--- config.mk ---
export PLATFORM = ihp-sg13g2
export DESIGN_NAME = mips_multicycle_control
export DESIGN_NICKNAME = d
export VERILOG_FILES = /design/src/rtl/mips_multicycle_control_pkg.sv /design/src/rtl/mips_multicycle_control_alu_decoder.sv /design/src/rtl/mips_multicycle_control.sv
export SDC_FILE = /design/constraint.sdc
export NUM_CORES = 1
export LEC_CHECK = 0
export BUFFER_PORTS_ARGS = -buffer_cell sg13g2_buf_2
export CAP_MARGIN = 10
export CORE_AREA = 20 20 83 86
export CTS_BUF_LIST = sg13g2_buf_16
export DETAILED_ROUTE_END_ITERATION = 12
export DIE_AREA = 0 0 103 106
export PLACE_DENSITY = 0.52
export SLEW_MARGIN = 20
export SYNTH_ARGS = -nofsm -noshare
export SYNTH_HDL_FRONTEND = slang
export SYNTH_SLANG_ARGS = --single-unit
--- constraint.sdc ---
create_clock -name clk -period 1 [get_ports clk]
set_input_delay 0 -clock clk [delete_from_list [all_inputs] [get_ports clk]]
set_output_delay 0 -clock clk [all_outputs]
set_load 0.005 [all_outputs]
--- src/rtl/mips_multicycle_control_pkg.sv ---
// Shared encodings for the multicycle MIPS controller: opcodes, funct codes,
// ALU control/op codes, FSM states and datapath select encodings.
// Imported by the controller top and its ALU decoder.
package mips_multicycle_control_pkg;

    // Opcodes (instr[31:26])
    localparam logic [5:0] OP_RTYPE = 6'b000000;
    localparam logic [5:0] OP_LW    = 6'b100011;
    localparam logic [5:0] OP_SW    = 6'b101011;
    localparam logic [5:0] OP_BEQ   = 6'b000100;
    localparam logic [5:0] OP_ADDI  = 6'b001000;
    localparam logic [5:0] OP_J     = 6'b000010;

    // R-type funct codes (instr[5:0])
    localparam logic [5:0] FUNCT_ADD = 6'b100000;
    localparam logic [5:0] FUNCT_SUB = 6'b100010;
    localparam logic [5:0] FUNCT_AND = 6'b100100;
    localparam logic [5:0] FUNCT_OR  = 6'b100101;
    localparam logic [5:0] FUNCT_SLT = 6'b101010;

    // ALUControl encodings
    localparam logic [2:0] ALU_ADD = 3'b010;
    localparam logic [2:0] ALU_SUB = 3'b110;
    localparam logic [2:0] ALU_AND = 3'b000;
    localparam logic [2:0] ALU_OR  = 3'b001;
    localparam logic [2:0] ALU_SLT = 3'b111;

    // ALUOp from the FSM to the ALU decoder
    typedef enum logic [1:0] {
        ALUOP_ADD   = 2'b00,
        ALUOP_SUB   = 2'b01,
        ALUOP_FUNCT = 2'b10,
        ALUOP_RSVD  = 2'b11
    } aluop_t;

    // FSM states
    typedef enum logic [3:0] {
        S_FETCH    = 4'd0,
        S_DECODE   = 4'd1,
        S_MEMADR   = 4'd2,
        S_MEMREAD  = 4'd3,
        S_MEMWB    = 4'd4,
        S_MEMWRITE = 4'd5,
        S_EXEC_R   = 4'd6,
        S_ALUWB    = 4'd7,
        S_BEQ      = 4'd8,
        S_ADDI_EX  = 4'd9,
        S_ADDI_WB  = 4'd10,
        S_JUMP     = 4'd11
    } state_t;

    // ALUSrcB selects
    localparam logic [1:0] SRCB_REGB   = 2'b00;
    localparam logic [1:0] SRCB_FOUR   = 2'b01;
    localparam logic [1:0] SRCB_IMM    = 2'b10;
    localparam logic [1:0] SRCB_IMMSH2 = 2'b11;

    // PCSrc selects
    localparam logic [1:0] PCSRC_ALURES = 2'b00;
    localparam logic [1:0] PCSRC_ALUOUT = 2'b01;
    localparam logic [1:0] PCSRC_JUMP   = 2'b10;

endpackage

--- src/rtl/mips_multicycle_control_alu_decoder.sv ---
// ALU decoder: maps ALUOp and funct to the 3-bit ALUControl code.
// Latency: purely combinational. Backpressure: none.
// Ports: alu_op (from FSM), funct (instr[5:0]) -> alu_control (to ALU).
module mips_multicycle_control_alu_decoder
    import mips_multicycle_control_pkg::*;
#(
    parameter int FUNCT_W = 6
) (
    input  aluop_t             alu_op,
    input  logic [FUNCT_W-1:0] funct,
    output logic [2:0]         alu_control
);

    always_comb begin
        alu_control = ALU_ADD;
        case (alu_op)
            ALUOP_ADD: alu_control = ALU_ADD;
            ALUOP_SUB: alu_control = ALU_SUB;
            ALUOP_FUNCT: begin
                case (funct)
                    FUNCT_ADD: alu_control = ALU_ADD;
                    FUNCT_SUB: alu_control = ALU_SUB;
                    FUNCT_AND: alu_control = ALU_AND;
                    FUNCT_OR:  alu_control = ALU_OR;
                    FUNCT_SLT: alu_control = ALU_SLT;
                    // Unsupported funct quietly falls back to add.
                    default:   alu_control = ALU_ADD;
                endcase
            end
            default: alu_control = ALU_ADD;
        endcase
    end

endmodule

--- src/rtl/mips_multicycle_control.sv ---
// Multicycle MIPS controller: Moore FSM plus output decode driving ALU selects and datapath strobes.
// Latency: outputs combinational from state (+Zero, mem_ready); one state step per clock.
// Backpressure: FETCH/MEMREAD/MEMWRITE hold while mem_ready=0 with their strobes low.
// Ports: clk, rst_n (sync, active-low); Op/Funct from IR; Zero from ALU; mem_ready from memory;
//        ALU selects/control, PC/memory/regfile controls, illegal_op pulse, debug state.
module mips_multicycle_control
    import mips_multicycle_control_pkg::*;
#(
    parameter int OP_W    = 6,
    parameter int FUNCT_W = 6,
    parameter int STATE_W = 4
) (
    input  logic               clk,
    input  logic               rst_n,
    input  logic [OP_W-1:0]    Op,
    input  logic [FUNCT_W-1:0] Funct,
    input  logic               Zero,
    input  logic               mem_ready,
    output logic [2:0]         ALUControl,
    output logic               ALUSrcA,
    output logic [1:0]         ALUSrcB,
    output logic [1:0]         PCSrc,
    output logic               IorD,
    output logic               MemWrite,
    output logic               IRWrite,
    output logic               RegDst,
    output logic               MemtoReg,
    output logic               RegWrite,
    output logic               PCEn,
    output logic               illegal_op,
    output logic [STATE_W-1:0] state
);

    state_t cur;
    aluop_t alu_op;
    logic   pc_write;
    logic   branch;

    always_ff @(posedge clk) begin
        if (!rst_n) begin
            cur <= S_FETCH;
        end else begin
            case (cur)
                S_FETCH:    if (mem_ready) cur <= S_DECODE;
                S_DECODE: begin
                    case (Op)
                        OP_LW, OP_SW: cur <= S_MEMADR;
                        OP_RTYPE:     cur <= S_EXEC_R;
                        OP_BEQ:       cur <= S_BEQ;
                        OP_ADDI:      cur <= S_ADDI_EX;
                        OP_J:         cur <= S_JUMP;
                        default:      cur <= S_FETCH;
                    endcase
                end
                // IR still holds the instruction, so Op picks load vs store here.
                S_MEMADR:   cur <= (Op == OP_SW) ? S_MEMWRITE : S_MEMREAD;
                S_MEMREAD:  if (mem_ready) cur <= S_MEMWB;
                S_MEMWB:    cur <= S_FETCH;
                S_MEMWRITE: if (mem_ready) cur <= S_FETCH;
                S_EXEC_R:   cur <= S_ALUWB;
                S_ALUWB:    cur <= S_FETCH;
                S_BEQ:      cur <= S_FETCH;
                S_ADDI_EX:  cur <= S_ADDI_WB;
                S_ADDI_WB:  cur <= S_FETCH;
                S_JUMP:     cur <= S_FETCH;
                default:    cur <= S_FETCH;
            endcase
        end
    end

    always_comb begin
        alu_op     = ALUOP_ADD;
        ALUSrcA    = 1'b0;
        ALUSrcB    = SRCB_REGB;
        PCSrc      = PCSRC_ALURES;
        IorD       = 1'b0;
        MemWrite   = 1'b0;
        IRWrite    = 1'b0;
        RegDst     = 1'b0;
        MemtoReg   = 1'b0;
        RegWrite   = 1'b0;
        pc_write   = 1'b0;
        branch     = 1'b0;
        illegal_op = 1'b0;
        case (cur)
            S_FETCH: begin
                ALUSrcB  = SRCB_FOUR;
                IRWrite  = mem_ready;
                pc_write = mem_ready;
            end
            S_DECODE: begin
                // Branch target is precomputed into ALUOut while decoding.
                ALUSrcB = SRCB_IMMSH2;
                case (Op)
                    OP_LW, OP_SW, OP_RTYPE, OP_BEQ, OP_ADDI, OP_J: illegal_op = 1'b0;
                    default: illegal_op = 1'b1;
                endcase
            end
            S_MEMADR: begin
                ALUSrcA = 1'b1;
                ALUSrcB = SRCB_IMM;
            end
            S_MEMREAD:  IorD = 1'b1;
            S_MEMWB: begin
                MemtoReg = 1'b1;
                RegWrite = 1'b1;
            end
            S_MEMWRITE: begin
                IorD     = 1'b1;
                MemWrite = mem_ready;
            end
            S_EXEC_R: begin
                ALUSrcA = 1'b1;
                alu_op  = ALUOP_FUNCT;
            end
            S_ALUWB: begin
                RegDst   = 1'b1;
                RegWrite = 1'b1;
            end
            S_BEQ: begin
                ALUSrcA = 1'b1;
                alu_op  = ALUOP_SUB;
                PCSrc   = PCSRC_ALUOUT;
                branch  = 1'b1;
            end
            S_ADDI_EX: begin
                ALUSrcA = 1'b1;
                ALUSrcB = SRCB_IMM;
            end
            S_ADDI_WB:  RegWrite = 1'b1;
            S_JUMP: begin
                PCSrc    = PCSRC_JUMP;
                pc_write = 1'b1;
            end
            default: ;
        endcase

        PCEn = pc_write | (branch & Zero);

        // Reset masks every strobe immediately, so a reset landing mid-instruction
        // never leaks a write in the cycle it is asserted.
        if (!rst_n) begin
            MemWrite   = 1'b0;
            IRWrite    = 1'b0;
            RegWrite   = 1'b0;
            PCEn       = 1'b0;
            illegal_op = 1'b0;
        end
    end

    mips_multicycle_control_alu_decoder #(
        .FUNCT_W(FUNCT_W)
    ) u_alu_decoder (
        .alu_op      (alu_op),
        .funct       (Funct),
        .alu_control (ALUControl)
    );

    assign state = cur;

endmodule

==> flow_summary.toml <==
[worst_setup_path]
worstSetupEndpointType = "flop"
worstPathRequired_ns = 1.00
startpoint_type = "flop"
cp_data_arrival_time_ns = 0.94
r2r-start = "state[2]$_SDFFE_PN0P_"
crit_fanout = 6
critPathKind = "flop to flop"
r2r_slack_ns = 0.05
crit_end = "state[3]$_SDFFE_PN0P_"
cp-startpoint = "state[2]$_SDFFE_PN0P_"
r2r-end = "state[3]$_SDFFE_PN0P_"
worst_r2r_path_depth = 5

[place]
place.gp.congestion = 0.534
placed_cells = 141
dpl.hpwl_um = 2760
io_buffer_count = 35

[timing]
final_hold_viol_count = 0
worst_pin_slew_ns = 0.285
drv_slew = 0
skew_ns = 0.000651
holdWs_ns = 0.0986
fmax_mhz = 1060
period_needed_ns = 0.945
setup_violations = 0
drv_fanout = 0
finalCritPeriodShare_pct = 94.5
max_slew_margin_pct = 88.6

[routing]
vias = 820
via_per_inst = 5.66
dr.pass1.iters = 4
drt_iter0_markers = 45
routedWlPerCell_um = 23.3
antenna_left = 0
routed_wl_um = 3380
drc = 0

[logic_synthesis]
synthTopCellsByArea = "dfrbpq_1, nor3_1, nor2_1"
ys_warn_count = 1
synth_top_area_cell = "dfrbpq_1"
synth_cells = 95
ys_seq_area_share_pct = 19.1
ys_types = 26
synth_mux_area_share_pct = 1.77
synthSimpleGateAreaFrac_pct = 49.3
syn-mean-instance-area_um2 = 10.8
synth_top_area_share_pct = 19.1
synth_area_um2 = 1030
synth-compound-area-share_pct = 18.0
synth-xor-area-share_pct = 2.83
synth-seq-cells = 4
synth_comb_area_leader = "simple AND/OR/NAND/NOR gates"

[cts]
clkSinkCount = 4
root_buffer = "buf_16"
insertion_delay_ns = 0.12
htreeDepth = 1
clk_pin_slew_ns = 0.02
cts_buffers = 3
cts_tree = "done"
cts_buffer_depth = 2
cts_hold_buf = 0

[cells_and_area]
fill_cells = 262
area_growth_pct = 56.9
multiInputGateArea_um2 = 771
regArea_um2 = 200
diodes = 0
instances_no_fill = 145
drive_above_1_share_pct = 35.9
nets = 163
largest_reg_flops = 4

[floorplan]
die_w_um = 103
placementRows = 16
die_h_um = 106
initial_core_util_pct = 27.2
n_tap_cell = 0
core_um2 = 3770
ios = 36
die_area_um2 = 10900

[grt]
grt_util_metal2_pct = 12.0
grt_pass1_wl_um = 5290
grt_start_max_net_pins = 9
use_metal3_pct = 6.25
grt_pass1_vias = 813
grt_overflow = 0
grtUsageTotal_pct = 4.35
grt.metal4_usage_pct = 0
antenna_found_initial = 0
busiest_layer = "Metal2"

[run]
maxCapViolations = 0

[power]
vdd_drop_max_mv = 6.02
power_density_nw_per_um2 = 952
leakage_nw = 141

[run_status]
status = "finished, final reports clean"

[min_path]
min_path_type = "input pin to flop"
worstHoldStart = "rst_n"
## cell usage after synthesis
master    number
nor2_1        14
nor3_1        12
nand2_1       11
a21oi_1        7
inv_1          7
o21ai_1        7
dfrbpq_1       4
nand2b_1       4
nor2b_1        4
a22oi_1        3
nor4_1         3
a21o_1         2
nand3_1        2
nor3_2         2
xor2_1         2
and3_1         1
and4_1         1
buf_1          1
buf_2          1
buf_8          1
inv_2          1
mux2_1         1
nand4_1        1
or2_1          1
or3_1          1
tiehi          1
## critical path: stages (launching register included)
cell and delay, ns:
dfrbpq_1 0.23, inv_4 0.06, mux2_1 0.19, or3_1 0.17, a21oi_1 0.12, nor3_2 0.05
## cell usage in the layout (no fill, tap or decap), drive strengths merged
cell	n
o21ai	7
nand4	1
nand3	2
a22oi	3
nor2b	4
inv	8
buf	50
or3	1
nor2	14
dfrbpq	4
and3	1
nor3	14
xor2	2
nand2b	4
a21oi	7
tiehi	4
or2	1
nor4	3
nand2	11
and4	1
a21o	2
mux2	1
## report_power, final
group,total (W),switching (W),internal [W]
clock,0.000519,0.0000839,0.000435
combinational,0.000701,0.000380,0.000322
sequential,0.000314,0.0000350,0.000279
## how the worst min path moves through the flow
| stage | to | slack, ns | cells past startpoint |
|---|---|---|---|
| 6_report | state[0]$_SDFFE_PN0P_ | 0.1 | 3 |
| 5_1_grt | state[0]$_SDFFE_PN0P_ | 0.11 | 3 |
| 4_1_cts | state[1]$_SDFFE_PN0P_ | 0.09 | 3 |
| 3_5_place_dp | ALUControl[1] | 0.21 | 4 |
| 3_3_place_gp | ALUControl[1] | 0.21 | 4 |
| 2_1_floorplan | MemWrite | 0.06 | 2 |
## final cells by class
cell class,instances,share of cell area [%]
timing repair buffer,47,26.5
multi-input combinational,79,47.9
inverter,8,3.04
clock buffer,3,8.45
tie,4,1.80
sequential,4,12.4
## metrics by stage
step	util (%)	total power [W]	setup TNS [ns]	cell area, um2	worst slack (ns)
floorplan	-	0.000687	0	1050	0.107
global placement	37.3	0.000947	0	1410	0.0818
detailed placement	37.3	0.000939	0	1410	0.0718
CTS	41.3	0.00149	0	1560	0.0101
global route	42.7	0.00164	-0.00124	1610	-0.00124
finish	42.7	0.00153	0	1610	0.0547
## per-layer routing
layer   wire length (um)  part of all wire (%)
Metal4                44                   1.3
Metal5                 0                     0
Metal2              1910                    57
Metal3              1430                    42
## what timing repair did
item,in CTS,in global routing
resized for setup,4,9
setup buffers,1,0
setup endpoints to repair,1,9
cloned,0,0
pin swaps,1,0
## cells by family (layout without fill, tap and decap cells)
| kind of cell | after synthesis | count (layout) |
|---|---|---|
| buffers and inverters | 11 | 58 |
| DFF | 4 | 4 |
| other | 1 | 4 |
| and+or+nand+nor | 57 | 57 |
| muxes | 1 | 1 |
| xor gates and xnor gates | 2 | 2 |
| AOI/OAI and AO/OA | 19 | 19 |
Power figures use the tool's default switching activity.
